This run uses the IHP SG13G2 PDK with a modified .lib file. The gates' delay, capacitance and power values were changed, so the results differ from those of the original IHP SG13G2. The other PDK files (.lef, .gds, wire RC) are unchanged.

[config.mk]
export PLATFORM = ihp-sg13g2
export DESIGN_NAME = chan_sel_mux
export DESIGN_NICKNAME = d
export VERILOG_FILES = /design/src/rtl/chan_sel_pkg.sv /design/src/rtl/rr_pick.sv /design/src/rtl/chan_sel_mux.sv
export SDC_FILE = /design/constraint.sdc
export NUM_CORES = 1
export LEC_CHECK = 0
export ABC_CLOCK_PERIOD_IN_PS = 5300
export BUFFER_PORTS_ARGS = -buffer_cell sg13g2_buf_2
export CAP_MARGIN = 15
export CORE_UTILIZATION = 40
export CTS_BUF_LIST = sg13g2_buf_2
export CTS_CLUSTER_SIZE = 6
export DETAILED_ROUTE_END_ITERATION = 6
export HOLD_SLACK_MARGIN = 0.12
export LIB_FILES = /design/modified/sg13g2_stdcell_typ_1p20V_25C.lib
export PLACE_DENSITY_LB_ADDON = 0.2
export SLEW_MARGIN = 10
export SYNTH_ARGS = -nofsm -noshare
export SYNTH_HDL_FRONTEND = slang
export SYNTH_HIERARCHICAL = 1
export SYNTH_SLANG_ARGS = --single-unit
[constraint.sdc]
create_clock -name clk -period 5.3 [get_ports clk]
set_input_delay 1.325 -clock clk [delete_from_list [all_inputs] [get_ports clk]]
set_output_delay 1.325 -clock clk [all_outputs]
set_load 0.01 [all_outputs]
[src/rtl/chan_sel_pkg.sv]
// Shared definitions for the channel selector: mode encodings and the
// select-width helper used by the elaboration-time parameter checks.
package chan_sel_pkg;

    localparam logic MODE_DIRECT = 1'b0;
    localparam logic MODE_RR     = 1'b1;

    // Smallest select width able to address n channels.
    function automatic int min_sel_w(input int n);
        return (n <= 2) ? 1 : $clog2(n);
    endfunction

endpackage

[src/rtl/rr_pick.sv]
// Combinational round-robin finder: returns the first requesting index
// strictly after ptr, wrapping around, via a double-width masked search.
module rr_pick #(
    parameter int NUM_CH = 10,
    parameter int PTR_W  = 4
) (
    input  logic [NUM_CH-1:0] req,
    input  logic [PTR_W-1:0]  ptr,
    output logic              found,
    output logic [PTR_W-1:0]  idx
);

    logic [2*NUM_CH-1:0] dbl;
    logic [2*NUM_CH-1:0] masked;

    // Upper copy of req covers the wrapped part of the search window.
    always_comb begin
        dbl    = {req, req};
        masked = '0;
        for (int j = 0; j < 2*NUM_CH; j++) begin
            masked[j] = dbl[j] && (j > int'(ptr));
        end
        found = 1'b0;
        idx   = '0;
        for (int j = 2*NUM_CH-1; j >= 0; j--) begin
            if (masked[j]) begin
                found = 1'b1;
                idx   = PTR_W'((j >= NUM_CH) ? (j - NUM_CH) : j);
            end
        end
    end

endmodule

[src/rtl/chan_sel_mux.sv]
// N:1 channel selector with one registered output entry, direct or
// round-robin channel choice, and a pulse flag for out-of-range selects.
module chan_sel_mux
    import chan_sel_pkg::*;
#(
    parameter int NUM_CH = 10,
    parameter int DATA_W = 1,
    parameter int SEL_W  = 4
) (
    input  logic                     clk,
    input  logic                     rst_n,
    input  logic [NUM_CH*DATA_W-1:0] in_data,
    input  logic [NUM_CH-1:0]        in_valid,
    output logic [NUM_CH-1:0]        in_ready,
    input  logic                     mode,
    input  logic [SEL_W-1:0]         sel,
    output logic [DATA_W-1:0]        out_data,
    output logic [SEL_W-1:0]         out_ch,
    output logic                     out_valid,
    input  logic                     out_ready,
    output logic                     sel_err
);

    if (NUM_CH < 2 || NUM_CH > 16) begin : g_bad_num_ch
        $error("chan_sel_mux: NUM_CH must be within 2..16");
    end
    if (SEL_W < min_sel_w(NUM_CH)) begin : g_bad_sel_w
        $error("chan_sel_mux: SEL_W too narrow for NUM_CH");
    end

    logic [SEL_W-1:0]  rr_ptr;
    logic              rr_found;
    logic [SEL_W-1:0]  rr_idx;
    logic              load_en;
    logic              sel_ok;
    logic [SEL_W-1:0]  cand;
    logic              cand_ok;
    logic              cand_valid;
    logic [DATA_W-1:0] cand_data;
    logic              grant;
    logic              xfer;

    rr_pick #(
        .NUM_CH (NUM_CH),
        .PTR_W  (SEL_W)
    ) u_rr_pick (
        .req   (in_valid),
        .ptr   (rr_ptr),
        .found (rr_found),
        .idx   (rr_idx)
    );

    assign load_en = !out_valid || out_ready;
    assign sel_ok  = int'(sel) < NUM_CH;

    // Candidate choice; data/valid are picked by index compare so an
    // out-of-range sel never indexes past the flattened bus.
    always_comb begin
        cand       = sel;
        cand_ok    = sel_ok;
        cand_valid = 1'b0;
        cand_data  = '0;
        in_ready   = '0;
        if (mode == MODE_RR) begin
            cand    = rr_idx;
            cand_ok = rr_found;
        end
        grant = load_en && cand_ok;
        for (int i = 0; i < NUM_CH; i++) begin
            if (int'(cand) == i) begin
                cand_valid  = in_valid[i];
                cand_data   = in_data[i*DATA_W +: DATA_W];
                in_ready[i] = grant;
            end
        end
        xfer = grant && cand_valid;
    end

    always_ff @(posedge clk or negedge rst_n) begin
        if (!rst_n) begin
            out_valid <= 1'b0;
            out_data  <= '0;
            out_ch    <= '0;
            sel_err   <= 1'b0;
            rr_ptr    <= SEL_W'(NUM_CH - 1);
        end else begin
            sel_err <= (mode == MODE_DIRECT) && load_en && !sel_ok;
            if (load_en) begin
                // A free slot with no transfer means the held entry was consumed.
                out_valid <= xfer;
                if (xfer) begin
                    out_data <= cand_data;
                    out_ch   <= cand;
                end
            end
            if (mode == MODE_RR && xfer) begin
                rr_ptr <= cand;
            end
        end
    end

endmodule
[ihp-sg13g2_excerpts/config.mk]
# Excerpt of ihp-sg13g2/config.mk
# The design's config.mk overrides what is set with ?=.
export DONT_USE_CELLS += \
sg13g2_lgcp_1 \
sg13g2_sighold \
sg13g2_slgcp_1 \
sg13g2_dfrbp_2
export IO_PLACER_V ?= Metal2
export IO_PLACER_H ?= Metal3
export CORE_MARGIN ?= 17.5
export PLACE_DENSITY ?= 0.65
export MIN_ROUTING_LAYER    ?= Metal2
export MAX_ROUTING_LAYER    ?= Metal5
[ihp-sg13g2_excerpts/tech.lef]
# Excerpt of ihp-sg13g2/lef/sg13g2_tech.lef
LAYER Metal2
  TYPE ROUTING ;
  DIRECTION VERTICAL ;
  PITCH 0.48 ;
  WIDTH 0.20 ;
END Metal2
LAYER Metal3
  TYPE ROUTING ;
  DIRECTION HORIZONTAL ;
  PITCH 0.42 ;
  WIDTH 0.20 ;
END Metal3
LAYER Metal4
  TYPE ROUTING ;
  DIRECTION VERTICAL ;
  PITCH 0.48 ;
  WIDTH 0.20 ;
END Metal4
LAYER Metal5
  TYPE ROUTING ;
  DIRECTION HORIZONTAL ;
  PITCH 0.42 ;
  WIDTH 0.20 ;
END Metal5
# Excerpt of ihp-sg13g2/lef/sg13g2_stdcell.lef
SITE CoreSite
  CLASS CORE ;
  SIZE 0.48 BY 3.78 ;
END CoreSite
[ihp-sg13g2_excerpts/setRC.tcl]
# Excerpt of ihp-sg13g2/setRC.tcl
# Resistance in kohm and capacitance in pF, per um of wire. Final timing uses extracted values instead.
set_layer_rc -layer Metal2 -resistance 2.53519E-03 -capacitance 1.69121E-04
set_layer_rc -layer Metal3 -resistance 1.54329E-03 -capacitance 1.82832E-04
set_layer_rc -layer Metal4 -resistance 6.31424E-04 -capacitance 1.66454E-04
set_layer_rc -layer Metal5 -resistance 6.84051E-04 -capacitance 8.57431E-05
set_wire_rc -signal -resistance 2.07259E-03 -capacitance 1.73072E-04
set_wire_rc -clock -resistance 2.48603E-03 -capacitance 1.44812E-04
[ihp-sg13g2_excerpts/modified/cells.lib]
/* Modified .lib (not the original IHP SG13G2 values) */
/* Excerpt of the modified library that the flow read. Cells: for some kinds of gate, the type with
   the most instances after synthesis of run 1. Some cells of the worst setup path after synthesis
   of run 1 are included. Delay tables are given for some arcs of that path, cut to the rows and
   columns near its slews and loads. Where several tables fit an arc's edges, the slowest sets its
   delay; tables that set no delay on this path are left out. Further tables are examples, with
   their first few index points only. Other cells, attributes and tables are omitted. */
/* /design/modified/sg13g2_stdcell_typ_1p20V_25C.lib (modified) */
library (sg13g2_stdcell_typ_1p20V_25C) {
  delay_model : table_lookup;
  capacitive_load_unit (1,pf);
  leakage_power_unit : "1pW";
  time_unit : "1ns";
  voltage_unit : "1V";
  nom_voltage : 1.2;
  power_lut_template (POWER_7x7ds1) {
    variable_1 : input_transition_time;
    variable_2 : total_output_net_capacitance;
  }
  lu_table_template (TIMING_DELAY_7x7ds1) {
    variable_1 : input_net_transition;
    variable_2 : total_output_net_capacitance;
  }
  power_lut_template (passive_POWER_7x1ds1) {
    variable_1 : input_transition_time;
  }
  cell (sg13g2_a221oi_1) {
    area : 14.5152;
    pin (Y) {
      direction : "output";
      function : "!((A1*A2)+(B1*B2)+C1)";
      timing () {
        related_pin : "B2";
        timing_sense : negative_unate;
        timing_type : combinational;
        when : "(A1 * !A2 * B1 * !C1)";
        cell_rise (TIMING_DELAY_7x7ds1) {
          index_1 ("0.0186, 0.0966");
          index_2 ("0.001, 0.0234, 0.039");
          values ( \
            "0.0826487, 0.236313, 0.341998", \
            "0.104926, 0.259944, 0.365886" \
          );
        }
      }
    }
    pin (A1) {
      direction : "input";
      capacitance : 0.00234357;
      rise_capacitance : 0.00232359;
      fall_capacitance : 0.00236356;
    }
    pin (A2) {
      direction : "input";
      capacitance : 0.00237195;
      rise_capacitance : 0.0024101;
      fall_capacitance : 0.00233381;
    }
    pin (B1) {
      direction : "input";
      capacitance : 0.00231038;
      rise_capacitance : 0.00230381;
      fall_capacitance : 0.00231695;
    }
    pin (B2) {
      direction : "input";
      capacitance : 0.00238627;
      rise_capacitance : 0.00243735;
      fall_capacitance : 0.00233519;
    }
    pin (C1) {
      direction : "input";
      capacitance : 0.00225616;
      rise_capacitance : 0.00231736;
      fall_capacitance : 0.00219496;
    }
  }
  cell (sg13g2_a22oi_1) {
    area : 10.8486;
    cell_leakage_power : 116.647;
    pin (Y) {
      direction : "output";
      function : "!((A1*A2)+(B1*B2))";
      internal_power () {
        related_pin : "B2";
        rise_power (POWER_7x7ds1) {
          index_1 ("0.0186, 0.0966, 0.174");
          index_2 ("0.001, 0.0234");
          values ( \
            "0.00222541, 0.00243555", \
            "0.00199767, 0.00224109", \
            "0.00204274, 0.0022244" \
          );
        }
      }
    }
    pin (A1) {
      direction : "input";
      capacitance : 0.00245185;
      rise_capacitance : 0.00243365;
      fall_capacitance : 0.00247005;
    }
    pin (A2) {
      direction : "input";
      capacitance : 0.0024456;
      rise_capacitance : 0.00248618;
      fall_capacitance : 0.00240502;
    }
    pin (B1) {
      direction : "input";
      capacitance : 0.00239992;
      rise_capacitance : 0.00250829;
      fall_capacitance : 0.00229155;
    }
    pin (B2) {
      direction : "input";
      capacitance : 0.00238216;
      rise_capacitance : 0.00243224;
      fall_capacitance : 0.00233208;
    }
  }
  cell (sg13g2_and2_1) {
    area : 9.072;
    cell_leakage_power : 123.849;
    pin (X) {
      direction : "output";
      function : "(A*B)";
      timing () {
        related_pin : "B";
        timing_sense : positive_unate;
        timing_type : combinational;
        cell_rise (TIMING_DELAY_7x7ds1) {
          index_1 ("0.0966, 0.174");
          index_2 ("0.001, 0.0234");
          values ( \
            "0.0773543, 0.130275", \
            "0.0933736, 0.147204" \
          );
        }
      }
    }
    pin (A) {
      direction : "input";
      capacitance : 0.00249171;
      rise_capacitance : 0.00249348;
      fall_capacitance : 0.00248993;
    }
    pin (B) {
      direction : "input";
      capacitance : 0.0024854;
      rise_capacitance : 0.00253771;
      fall_capacitance : 0.00243309;
    }
  }
  cell (sg13g2_buf_2) {
    area : 9.072;
    pin (X) {
      direction : "output";
      function : "A";
      timing () {
        related_pin : "A";
        timing_sense : positive_unate;
        timing_type : combinational;
        cell_fall (TIMING_DELAY_7x7ds1) {
          index_1 ("0.0186, 0.0966, 0.174");
          index_2 ("0.001, 0.0468, 0.078");
          values ( \
            "0.0689839, 0.138502, 0.178208", \
            "0.109981, 0.180968, 0.22077", \
            "0.136936, 0.210075, 0.25005" \
          );
        }
      }
    }
    pin (A) {
      direction : "input";
      capacitance : 0.00196444;
      rise_capacitance : 0.00199725;
      fall_capacitance : 0.00193164;
    }
  }
  cell (sg13g2_buf_8) {
    area : 23.5872;
    cell_leakage_power : 547.225;
    pin (X) {
      direction : "output";
      function : "A";
    }
    pin (A) {
      direction : "input";
      capacitance : 0.00642433;
      rise_capacitance : 0.00653164;
      fall_capacitance : 0.00631704;
    }
  }
  cell (sg13g2_dfrbpq_1) {
    area : 48.9888;
    cell_leakage_power : 413.518;
    pin (Q) {
      direction : "output";
      function : "IQ";
      timing () {
        related_pin : "CLK";
        timing_sense : non_unate;
        timing_type : rising_edge;
        cell_rise (TIMING_DELAY_7x7ds1) {
          index_1 ("0.0186, 0.0966");
          index_2 ("0.001, 0.0234");
          values ( \
            "0.140681, 0.1994", \
            "0.174495, 0.233732" \
          );
        }
      }
    }
    pin (CLK) {
      direction : "input";
      capacitance : 0.00193878;
      rise_capacitance : 0.00207854;
      fall_capacitance : 0.00177571;
      internal_power () {
        rise_power (passive_POWER_7x1ds1) {
          index_1 ("0.0186, 0.0966, 0.174");
          values ( \
            "0.0114887, 0.0110869, 0.0111144" \
          );
        }
      }
    }
    pin (D) {
      direction : "input";
      capacitance : 0.000993734;
      rise_capacitance : 0.000986671;
      fall_capacitance : 0.0010008;
    }
    pin (RESET_B) {
      direction : "input";
      capacitance : 0.00356066;
      rise_capacitance : 0.00356761;
      fall_capacitance : 0.00355487;
    }
    ff (IQ,IQN) {
      clear : "RESET_B'";
      clocked_on : "CLK";
      next_state : "D";
    }
  }
  cell (sg13g2_inv_1) {
    area : 5.4432;
    cell_leakage_power : 49.1425;
    pin (Y) {
      direction : "output";
      function : "!(A)";
      timing () {
        related_pin : "A";
        timing_sense : negative_unate;
        timing_type : combinational;
        cell_fall (TIMING_DELAY_7x7ds1) {
          index_1 ("0.0966, 0.174, 0.3294, 0.6408");
          index_2 ("0.001, 0.0234, 0.039");
          values ( \
            "0.0313505, 0.0931015, 0.122831", \
            "0.0398214, 0.119997, 0.154976", \
            "0.0505348, 0.160244, 0.205367", \
            "0.0652274, 0.219693, 0.280832" \
          );
        }
      }
    }
    pin (A) {
      direction : "input";
      capacitance : 0.00286745;
      rise_capacitance : 0.0029192;
      fall_capacitance : 0.00281571;
    }
  }
  cell (sg13g2_mux2_1) {
    area : 18.144;
    cell_leakage_power : 229.095;
    pin (X) {
      direction : "output";
      function : "(!S*A0)+(S*A1)";
      timing () {
        related_pin : "A0";
        timing_sense : positive_unate;
        timing_type : combinational;
        cell_rise (TIMING_DELAY_7x7ds1) {
          index_1 ("0.0186, 0.0966, 0.174");
          index_2 ("0.001, 0.0234, 0.039");
          values ( \
            "0.0590995, 0.111927, 0.145133", \
            "0.0856657, 0.138743, 0.172021", \
            "0.103744, 0.157489, 0.190874" \
          );
        }
      }
      internal_power () {
        related_pin : "S";
        rise_power (POWER_7x7ds1) {
          index_1 ("0.0186, 0.0966");
          index_2 ("0.001, 0.0234, 0.039");
          values ( \
            "0.0102568, 0.0106868, 0.0107179", \
            "0.0101535, 0.0105618, 0.0106278" \
          );
        }
      }
    }
    pin (A0) {
      direction : "input";
      capacitance : 0.00255811;
      rise_capacitance : 0.00259717;
      fall_capacitance : 0.00251903;
    }
    pin (A1) {
      direction : "input";
      capacitance : 0.00265384;
      rise_capacitance : 0.00269275;
      fall_capacitance : 0.00261493;
    }
    pin (S) {
      direction : "input";
      capacitance : 0.00464629;
      rise_capacitance : 0.00468886;
      fall_capacitance : 0.00460371;
    }
  }
  cell (sg13g2_nand2_1) {
    area : 7.2576;
    cell_leakage_power : 77.9958;
    pin (Y) {
      direction : "output";
      function : "!(A*B)";
    }
    pin (A) {
      direction : "input";
      capacitance : 0.00282821;
      rise_capacitance : 0.00286909;
      fall_capacitance : 0.00278734;
    }
    pin (B) {
      direction : "input";
      capacitance : 0.00291856;
      rise_capacitance : 0.00303411;
      fall_capacitance : 0.002803;
    }
  }
  cell (sg13g2_nand4_1) {
    area : 10.8864;
    pin (Y) {
      direction : "output";
      function : "!(A*B*C*D)";
      timing () {
        related_pin : "B";
        timing_sense : negative_unate;
        timing_type : combinational;
        cell_fall (TIMING_DELAY_7x7ds1) {
          index_1 ("0.0186, 0.0966, 0.174");
          index_2 ("0.001, 0.0234, 0.039");
          values ( \
            "0.0747844, 0.261658, 0.390109", \
            "0.10196, 0.295286, 0.424367", \
            "0.121313, 0.327175, 0.457205" \
          );
        }
      }
    }
    pin (A) {
      direction : "input";
      capacitance : 0.00281361;
      rise_capacitance : 0.00284442;
      fall_capacitance : 0.00278279;
    }
    pin (B) {
      direction : "input";
      capacitance : 0.00295013;
      rise_capacitance : 0.00304484;
      fall_capacitance : 0.00285542;
    }
    pin (C) {
      direction : "input";
      capacitance : 0.00296849;
      rise_capacitance : 0.00307565;
      fall_capacitance : 0.00286133;
    }
    pin (D) {
      direction : "input";
      capacitance : 0.00293935;
      rise_capacitance : 0.00305884;
      fall_capacitance : 0.00281987;
    }
  }
  cell (sg13g2_nor2_1) {
    area : 7.2576;
    cell_leakage_power : 58.0465;
    pin (Y) {
      direction : "output";
      function : "!(A+B)";
    }
    pin (A) {
      direction : "input";
      capacitance : 0.00264539;
      rise_capacitance : 0.0026206;
      fall_capacitance : 0.00267019;
    }
    pin (B) {
      direction : "input";
      capacitance : 0.00253958;
      rise_capacitance : 0.00260371;
      fall_capacitance : 0.00247545;
    }
  }
  cell (sg13g2_nor2b_2) {
    area : 12.7008;
    pin (Y) {
      direction : "output";
      function : "!(A+!B_N)";
      timing () {
        related_pin : "B_N";
        timing_sense : positive_unate;
        timing_type : combinational;
        cell_fall (TIMING_DELAY_7x7ds1) {
          index_1 ("0.0186, 0.0966, 0.174");
          index_2 ("0.001, 0.0468");
          values ( \
            "0.0644456, 0.119395", \
            "0.0982928, 0.154208", \
            "0.120963, 0.178163" \
          );
        }
      }
    }
    pin (A) {
      direction : "input";
      capacitance : 0.00493434;
      rise_capacitance : 0.00507034;
      fall_capacitance : 0.00479834;
    }
    pin (B_N) {
      direction : "input";
      capacitance : 0.00233201;
      rise_capacitance : 0.00237077;
      fall_capacitance : 0.00229325;
    }
  }
  cell (sg13g2_o21ai_1) {
    area : 9.072;
    cell_leakage_power : 140.57;
    pin (Y) {
      direction : "output";
      function : "!((A1+A2)*B1)";
      timing () {
        related_pin : "A1";
        timing_sense : negative_unate;
        timing_type : combinational;
        cell_rise (TIMING_DELAY_7x7ds1) {
          index_1 ("0.0186, 0.0966");
          index_2 ("0.001, 0.0234, 0.039");
          values ( \
            "0.0855571, 0.286243, 0.42366", \
            "0.122046, 0.327721, 0.4655" \
          );
        }
      }
    }
    pin (A1) {
      direction : "input";
      capacitance : 0.00286582;
      rise_capacitance : 0.00294455;
      fall_capacitance : 0.00278708;
    }
    pin (A2) {
      direction : "input";
      capacitance : 0.00283951;
      rise_capacitance : 0.00299841;
      fall_capacitance : 0.00268061;
    }
    pin (B1) {
      direction : "input";
      capacitance : 0.00272819;
      rise_capacitance : 0.00280468;
      fall_capacitance : 0.00265169;
    }
  }
  cell (sg13g2_or2_1) {
    area : 9.072;
    cell_leakage_power : 66.6391;
    pin (X) {
      direction : "output";
      function : "(A+B)";
      timing () {
        related_pin : "A";
        timing_sense : positive_unate;
        timing_type : combinational;
        cell_rise (TIMING_DELAY_7x7ds1) {
          index_1 ("0.0186, 0.0966, 0.174");
          index_2 ("0.001, 0.0234, 0.039");
          values ( \
            "0.0529847, 0.115001, 0.155828", \
            "0.0879186, 0.150426, 0.191303", \
            "0.110447, 0.173772, 0.21461" \
          );
        }
      }
    }
    pin (A) {
      direction : "input";
      capacitance : 0.00237;
      rise_capacitance : 0.00236093;
      fall_capacitance : 0.00237906;
    }
    pin (B) {
      direction : "input";
      capacitance : 0.00220524;
      rise_capacitance : 0.002255;
      fall_capacitance : 0.00215546;
    }
  }
}
Results with the modified .lib:
-- Cells and area after synthesis of run 1, for the excerpt's cell types
- instances and area (cell type ; number ; total area (sq um)):
    nor2_1 ; 20 ; 145.2
    inv_1 ; 19 ; 103.4
    a22oi_1 ; 18 ; 195.3
    nand2_1 ; 15 ; 108.9
    o21ai_1 ; 12 ; 108.9
    dfrbpq_1 ; 11 ; 538.9
    mux2_1 ; 9 ; 163.3
    and2_1 ; 7 ; 63.5
    a221oi_1 ; 6 ; 87.1
    nand4_1 ; 6 ; 65.3
    or2_1 ; 6 ; 54.4
    buf_8 ; 5 ; 117.9
    buf_2 ; 3 ; 27.2
    nor2b_2 ; 1 ; 12.7
    types not in the excerpt (13) ; 71 ; 727.6
    all cells ; 209 ; 2519.5

-- Worst setup path after synthesis of run 1, arc by arc
OpenSTA, ideal clock, no wires.
- path kind: input to output
- arrival at the input port: 1.3250 ns
- arcs (cell type ; pins ; transitions ; slew at the input (ns) ; load (pF) ; arc delay (ns)):
    nor2b_2 ; B_N to Y ; fall to fall ; 0.0000 ; 0.0028 ; 0.0585
    o21ai_1 ; A1 to Y ; fall to rise ; 0.0202 ; 0.0081 ; 0.1498
    and2_1 ; B to X ; rise to rise ; 0.1525 ; 0.0030 ; 0.0938
    nand4_1 ; B to Y ; rise to fall ; 0.0227 ; 0.0023 ; 0.0874
    a221oi_1 ; B2 to Y ; fall to rise ; 0.0739 ; 0.0154 ; 0.1980
    inv_1 ; A to Y ; rise to fall ; 0.2000 ; 0.0097 ; 0.0748
    a21o_1 ; A1 to X ; fall to fall ; 0.0541 ; 0.0019 ; 0.0834
    buf_2 ; A to X ; fall to fall ; 0.0190 ; 0.0189 ; 0.0963
    nand2_1 ; B to Y ; fall to rise ; 0.0470 ; 0.0104 ; 0.0686
    nor2_1 ; B to Y ; rise to fall ; 0.0629 ; 0.0100 ; 0.0556
- data arrival time: 2.2912 ns
- data required time: 3.9750 ns
- slack: 1.6838 ns

Results with the modified .lib:
==> metrics.txt, run 1 <==
Placed Instance Area=approximately 0.0028 mm^2; syn nets=roughly 240; DR WL/cell=around 23 um; Final Cycle Share=74.75%; fmax=~250 MHz; clk sinks=11; flop and latch count out of synthesis=11; critical path data required time=between 3 and 4 ns; Detailed Routing Iterations Pass 1=4; Final Hold Fails=0; reg2reg setup slack=around 3 ns; fin area=around 0.0029 mm^2; most frequent cells in the layout=buf_2 (48), nor2_1 (20), inv_1 (19); vias=1559; CP Capture Type=output pin; Rows=20; drt drc=0; RSZ-0062 raised after global routing=no; setup TNS=0 ns; Resized Gates After CTS=0; post-synth top area share=21.39%; clock root cell=buf_2; crit path time final=3.962 ns; hold path start=rr_ptr[0]; relative slew slack=89.91%; core box area=between 0.005 and 0.006 mm^2; synth top area cells=dfrbpq_1 (21%), a22oi_1 (7.8%), mux2_1 (6.5%); Critical Path Fanout Max=8; Hold Crit Class=reg -> reg; startpoint types=input pin; initial antenna violation count=0; cts hold-fix bufs=0; Port Buf Inserts=44; CTS Buf Count=3; Post-DP HPWL=between 4000 and 5000 um; Synth Warn #=4; skew final=a little over 0.003 ns; Diodes inserted=0; first-pass GRT wire length=roughly 9400 um; Reg2Reg Depth=15; static leakage=between 100 and 150 nW; Reg-to-Reg End=out_data; arrival time of the worst setup path=~2.6 ns; hold path depth=2; critical path class=in -> out; CTS tree=done; Metal2 Wirelength=roughly 3200 um; count of final max-slew check failures=0; Max Root-Sink Buffers=2; most common cell after layout, fill and taps aside=buf_2; VDD IR max=a little over 0.9 mV; Area Overhead vs Synth=13.82%; Post-Syn Area per Cell=12.06 um^2; Initial Util=42.35%; fillcell total=383; Overall Global Routing Usage=6.223%; hold slack=between 0.2 and 0.3 ns; max cap viols=0; Clk Latency, worst-skew pair=0.17 ns; R2R Path Start=rr_ptr[0]; pin count of the biggest net entering global routing=9; status=finished clean; Pwr Density=roughly 180 mW/mm^2; Post-Route WL=5913 um; # IOs=45; DR WL Metal3=2631 um; Die X=roughly 110 um; vias in the first global route=roughly 1600; routability cong.=0.5048; ANT nets after route=0; DR WL Metal4=roughly 70 um; fraction of layout cells with a size suffix above 1=20.54%; max-fanout violation count=0; # Taps=0; nets=287; Remaining Overflow, GRT=0; die height=114.4 um; Final setup viols=0; Via density=between 6 and 7; htree depth=1; Detailed Route Iter0 Violations=between 50 and 60; clk slew on worst S/H paths=approximately 0.060 ns; crit path from=in_valid[5]; Synth area leader=dfrbpq_1; Die Area=0.01308 mm^2; Cells after Synth=between 200 and 250; hold endpoint=rr_ptr[0]; cell area after synthesis=approximately 0.0025 mm^2; sequential share of the synthesized area=21.39%; Yosys cell types=27; Post-CTS Repair Setup Buffers=0; Least-Margin Pin Slew=roughly 0.25 ns
==> logic make-up (layout without fill, tap and decap cells) <==
family / count (synthesis) / in the layout / synth area share (%)
AND/OR/NAND/NOR: 103 / 103 / 36.22
AO/OA/AOI/OAI: 57 / 57 / 24.67
flip-flops: 11 / 11 / 21.39
multiplexers: 10 / 10 / 7.273
buffers and inverters: 28 / 77 / 10.44
==> how the worst max path moves through the flow <==
stage / end / slack, ns / cells after the start
floorplan: in_ready[0] / 1.68 / 10
global placement: in_ready[6] / 1.40 / 12
detailed placement: in_ready[4] / 1.34 / 12
CTS: in_ready[4] / 1.34 / 12
global route: in_ready[6] / 1.14 / 12
finish: in_ready[4] / 1.34 / 12
==> sequential cells by signal, indices dropped and copies added (netlist names) <==
name and count:
out_ch 4, rr_ptr 4, out_data 1, out_valid 1, sel_err 1
==> synthesized netlist by cell type <==
master	count
o21ai_1	12
buf_4	1
nor2b_2	1
inv_1	19
mux2_2	1
nor2_2	1
nor2_1	20
nand3b_1	2
a21oi_1	10
buf_2	3
mux2_1	9
and3_1	3
nor3_1	8
or2_1	6
buf_8	5
a21o_1	11
nand2b_1	6
nor2b_1	13
nand4_1	6
and2_1	7
nand3_1	13
nand2b_2	1
dfrbpq_1	11
nand2_1	15
a22oi_1	18
nand2_2	1
a221oi_1	6
==> report_power, final <==
| part | switching [mW] | total [mW] | internal (mW) |
|---|---|---|---|
| registers | 0.0148 | 0.184 | 0.169 |
| logic | 0.178 | 0.299 | 0.122 |
| clock network | 0.0124 | 0.0230 | 0.0105 |
==> critical path, cell delays in order <==
cell	delay (ns)
buf_2	0.11
nor2b_2	0.09
o21ai_1	0.18
and2_1	0.10
nand4_1	0.09
a221oi_1	0.25
inv_1	0.11
and2_1	0.07
a21o_1	0.10
nand2_1	0.08
nor2_1	0.04
buf_2	0.10
==> layout make-up <==
type                    count  area, um^2  area share, %
clock buffers               4       36.29          1.265
inverters                  19       103.4          3.605
multi-input cells         170        1718          59.90
flip-flops and latches     11       538.9          18.79
repair buffers             54       471.7          16.45
==> routing by layer <==
layer	share of wire [%]	GRT usage, %
Metal2	54	15.06
Metal3	44	10.36
Metal4	1.2	0
Metal5	0	0
==> per-stage QoR <==
step	total power, mW	setup WS [ns]	utilization, %	std cells
detailed placement	0.4839	1.341	47.59	254
CTS	0.5070	1.337	48.20	258
global placement	0.4846	1.397	47.59	254
global route	0.5527	1.142	48.20	258
finish	0.5063	1.338	48.20	258
floorplan	0.4165	1.684	-	209
(Power assumes the default switching activity.)
==> run 2: changes to the inputs <==
- ABC_CLOCK_PERIOD_IN_PS: 5300 -> 3310
- clock period: 5.3 -> 3.31 ns (I/O delays scaled with it)
Results with the modified .lib:
==> metrics.txt, run 2 (same netlist as run 1, synthesis figures left out) <==
routability cong.=0.5046 (about the same); # Taps=0 (unchanged); clk slew on worst S/H paths=0.05 ns (about the same); Critical Path Fanout Max=8 (unchanged); count of final max-slew check failures=0 (unchanged); die height=114.4 um (unchanged); vias=1588 (+1.9%); vias in the first global route=1623 (+0.81%); max cap viols=0 (unchanged); Final Cycle Share=between 90% and 100%; critical path data required time=2.48 ns (-1.49 ns); pin count of the biggest net entering global routing=9 (unchanged); fillcell total=391 (+2.1%); total area of sequential cells=538.9 um^2 (unchanged); Area Overhead vs Synth=13.89% (about the same); fmax=331.8 MHz; # IOs=45 (unchanged); htree depth=1 (unchanged); Pwr Density=281.8 mW/mm^2 (+60%); hold slack=0.2455 ns (-0.007085 ns); DR WL Metal4=210 um (+200%); Via density=6.155 (+1.9%); combinational fraction of design power=58.9% (-0.2 points); Die X=114.4 um (unchanged); core box area=0.005951 mm^2 (unchanged); pre-CTS setup slack=0.3323 ns (-1.009 ns); Clk Latency, worst-skew pair=0.17 ns (about the same); total power=808.9 uW (+60%); multi-input logic area=0.001718 mm^2 (unchanged); Overall Global Routing Usage=6.279% (+0.056 points); Top Registers=out_ch x4, rr_ptr x4; setup TNS=0 ns (unchanged); Detailed Routing Iterations Pass 1=4 (unchanged); Final Hold Fails=0 (unchanged); DR WL Metal3=2626 um (-0.19%); Least-Margin Pin Slew=0.2742 ns (+0.02125 ns); P_sw=326.5 uW (+59%); nets=287 (unchanged); Die Area=0.01308 mm^2 (unchanged); Resized Gates After CTS=0 (unchanged); initial antenna violation count=0 (unchanged); most common cell after layout, fill and taps aside=buf_2; ANT nets after route=0 (unchanged); static leakage=127.6 nW (-1.0%); switching share of power=40.36% (-0.12 points); Metal2 Wirelength=3089 um (-3.7%); Initial Util=42.35% (unchanged); worst setup margin=0.2963 ns (-1.042 ns); RSZ-0062 raised after global routing=no; cts hold-fix bufs=0 (unchanged); arrival time of the worst setup path=2.19 ns (-0.45 ns); Rows=20 (unchanged); skew final=0.0003144 ns (-0.002795 ns); most frequent cells in the layout=buf_2 (49), nor2_1 (20), inv_1 (19); status=finished clean; Post-Route WL=5926 um (+0.22%); CTS Buf Count=3 (unchanged); Remaining Overflow, GRT=0 (unchanged); Diodes inserted=0 (unchanged); Hold Crit Class=reg -> reg; Post-DP HPWL=4992 um (+0.31%); CP Capture Type=output pin; first-pass GRT wire length=9424 um (+0.38%); fraction of layout cells with a size suffix above 1=20.93% (+0.39 points); startpoint types=input pin; Final setup viols=0 (unchanged); P_int=482.2 uW (+60%); Detailed Route Iter0 Violations=58 (+12%); Post-CTS Repair Setup Buffers=0 (unchanged); Seq pwr share=36.5% (+0.2 points); relative slew slack=89.07% (-0.85 points); CTS tree=done; clk sinks=11 (unchanged); drt drc=0 (unchanged); Max Root-Sink Buffers=2 (unchanged); max-fanout violation count=0 (unchanged); clock root cell=buf_2; Clk pwr share=4.5% (about the same); critical path class=in -> out; VDD IR max=2.198 mV (+140%); crit path time final=~3.0 ns; DR WL/cell=22.97 um (+0.22%); Port Buf Inserts=44 (unchanged)
==> run 2: cell types whose count changed in the layout (fill, tap and decap cells not counted) <==
cell	before	now
buf_1	10	9
buf_2	48	49
==> run 2: per-stage QoR <==
| step | utilization (%) | cells | instance area (um^2) |
|---|---|---|---|
| 2_1_floorplan | - | 209 | 2520 |
| 3_3_place_gp | 47.62 | 254 | 2834 |
| 3_5_place_dp | 47.62 | 254 | 2834 |
| 4_1_cts | 48.23 | 258 | 2870 |
| 5_1_grt | 48.23 | 258 | 2870 |
| 6_report | 48.23 | 258 | 2870 |
==> run 2: metal layers <==
metal	share of wire (%)	up-vias	track usage [%]
Metal5	0	-	0
Metal4	3.5	0	0
Metal3	44	35	10.50
Metal1	-	845	-
Metal2	52	708	15.14
==> run 2: layout make-up <==
| class | instances | share of cell area [%] |
|---|---|---|
| clock buffer | 4 | 1.264 |
| inverter | 19 | 3.603 |
| multi-input combinational | 170 | 59.86 |
| sequential | 11 | 18.77 |
| timing repair buffer | 54 | 16.50 |
==> run 2: power groups by stage <==
stage / combinational (mW) / sequential [mW] / clock [mW]
floorplan: 0.369 / 0.298 / 0
global placement: 0.476 / 0.300 / 0
detailed placement: 0.474 / 0.300 / 0
CTS: 0.476 / 0.296 / 0.0380
global route: 0.543 / 0.301 / 0.0432
finish: 0.477 / 0.296 / 0.0365
==> run 2: critical path, stage by stage <==
cell      delay [ns]
buf_2           0.11
nor2b_2         0.09
o21ai_1         0.19
and2_1          0.10
nand4_1         0.10
a221oi_1        0.27
inv_1           0.12
and2_1          0.07
a21o_1          0.10
nand2_1         0.08
nor2_1          0.05
buf_2           0.09
==> run 2: path summary, 6_finish.rpt <==
| kind | start | end | slack (ns) | cells after the start |
|---|---|---|---|---|
| worst min-delay path | rr_ptr[0] | rr_ptr[0] | 0.25 | 2 |
| worst max-delay path | in_valid[5] | in_ready[6] | 0.30 | 12 |
| min in group asynchronous | rst_n | out_data | 0.85 | 1 |
| worst min register to register | rr_ptr[0] | rr_ptr[0] | 0.25 | 2 |
| worst max register to register | rr_ptr[3] | out_data | 1.06 | 14 |
| max in group asynchronous | rst_n | out_valid | 2.24 | 2 |
==> run 3: changes to the inputs <==
- ABC_CLOCK_PERIOD_IN_PS: 3310 -> 2900
- SLEW_MARGIN: 10 -> 0
- clock period: 3.31 -> 2.9 ns (I/O delays scaled with it)
Results with the modified .lib:
==> metrics.txt, run 3 (same netlist as run 1, synthesis figures left out) <==
Remaining Overflow, GRT=0 (unchanged); setup TNS=0 ns (unchanged); Final Cycle Share=approximately 93%; fmax=371.6 MHz; RSZ-0062 raised after global routing=no; clock root cell=buf_2; hold slack=0.2505 ns (+0.005072 ns); pin count of the biggest net entering global routing=9 (unchanged); critical path data required time=2.17 ns (-0.31 ns); relative slew slack=90.57% (+1.5 points); Hold Crit Class=reg -> reg; Diodes inserted=0 (unchanged); Via density=6.122 (-0.53%); cts hold-fix bufs=0 (unchanged); # Taps=0 (unchanged); Top Registers=out_ch x4, rr_ptr x4; Post-CTS Repair Setup Buffers=0 (unchanged); Detailed Route Iter0 Violations=82 (+41%); Final Hold Fails=0 (unchanged); Detailed Routing Iterations Pass 1=4 (unchanged); status=finished clean; nets=291 (+1.4%); ANT nets after route=0 (unchanged); Metal2 usage=15.51% (+0.37 points); CTS Buf Count=3 (unchanged); Clk Latency, worst-skew pair=0.17 ns (about the same); clk slew on worst S/H paths=0.06 ns (about the same); Die Area=0.01308 mm^2 (unchanged); Port Buf Inserts=44 (unchanged); Pwr Density=320.7 mW/mm^2 (+14%); htree depth=1 (unchanged); clk sinks=11 (unchanged); gr busiest metal=Metal2; max cap viols=0 (unchanged); initial antenna violation count=0 (unchanged); routability cong.=0.5043 (about the same); Area Overhead vs Synth=14.97%; max-fanout violation count=0 (unchanged); most common cell after layout, fill and taps aside=buf_2; Die X=114.4 um (unchanged); Placed Instance Area=0.002840 mm^2 (+0.19%); vias in the first global route=1630 (+0.43%); Final setup viols=0 (unchanged); VDD IR max=3.018 mV (+37%); skew final=0.0005071 ns (+0.0001927 ns); fin area=0.002898 mm^2 (+0.95%); Resized Gates After CTS=0 (unchanged); Metal4 Use GR=0% (unchanged); Overall Global Routing Usage=6.247% (-0.032 points); vias=1604 (+1.0%); Least-Margin Pin Slew=0.2364 ns (-0.03774 ns); fillcell total=401 (+2.6%); Final Util=48.69% (+0.46 points); Rows=20 (unchanged); Post-DP HPWL=4990 um (about the same); startpoint types=input pin; # IOs=45 (unchanged); critical path class=in -> out; first-pass GRT wire length=9475 um (+0.54%); drt drc=0 (unchanged); arrival time of the worst setup path=1.97 ns (-0.22 ns); CTS tree=done; grt Metal3 use=10.11% (-0.40 points); most frequent cells in the layout=buf_2 (48), nor2_1 (20), inv_1 (19); fraction of layout cells with a size suffix above 1=20.23% (-0.70 points); crit path time final=around 2.7 ns; static leakage=126.0 nW (-1.2%); Post-Route WL=5938 um (+0.20%); CP Capture Type=output pin; count of final max-slew check failures=0 (unchanged); Max Root-Sink Buffers=2 (unchanged); core box area=0.005951 mm^2 (unchanged); DR WL/cell=22.66 um (-1.3%); Critical Path Fanout Max=8 (unchanged); die height=114.4 um (unchanged); Initial Util=42.35% (unchanged)
==> run 3: cell count changes in the layout (fill, tap and decap cells not counted) <==
cell,delta
buf_2,-1
buf_1,+5
==> run 3: where the power goes <==
group          switching [mW]  internal (mW)
logic                   0.324          0.225
registers              0.0277          0.309
clock network          0.0234         0.0191
==> run 3: critical path, stage by stage <==
cell,delay (ns)
buf_2,0.11
nand3b_1,0.10
nand4_1,0.23
nand4_1,0.11
a22oi_1,0.08
nor2b_1,0.14
a21o_1,0.17
nand2_1,0.12
nor2_1,0.07
buf_2,0.11
==> run 3: per-layer routing <==
layer	up-vias	share of wire, %	wire, um
Metal2	704	53	3140
Metal4	2	2.9	170
Metal5	-	0.15	9
Metal1	858	-	-
Metal3	40	44	2618
==> run 3: layout make-up <==
type / count / area, um^2 / share of cell area [%]
Clock buffer: 4 / 36.29 / 1.252
Timing Repair Buffer: 58 / 500.8 / 17.28
Inverter: 19 / 103.4 / 3.569
Multi-Input combinational cell: 170 / 1718 / 59.30
Sequential cell: 11 / 538.9 / 18.60
==> run 3: final timing paths <==
path                             startpoint          end  slack (ns)  depth (start not counted)
min in group asynchronous             rst_n     out_data        0.74                          1
worst max register to register    rr_ptr[3]    out_ch[3]        0.73                         15
worst min register to register    rr_ptr[0]    rr_ptr[0]        0.25                          2
max in group asynchronous             rst_n    rr_ptr[2]        1.93                          2
worst min-delay path              rr_ptr[0]    rr_ptr[0]        0.25                          2
worst max-delay path            in_valid[1]  in_ready[0]        0.21                         10
==> run 3: through the flow <==
stage / power, mW / worst slack [ns] / cells
2_1_floorplan: 0.7611 / 0.4838 / 209
3_3_place_gp: 0.8873 / 0.1928 / 255
3_5_place_dp: 0.8824 / 0.1510 / 255
4_1_cts: 0.9240 / 0.1482 / 259
5_1_grt: 1.018 / 0.008929 / 262
6_report: 0.9293 / 0.2087 / 262
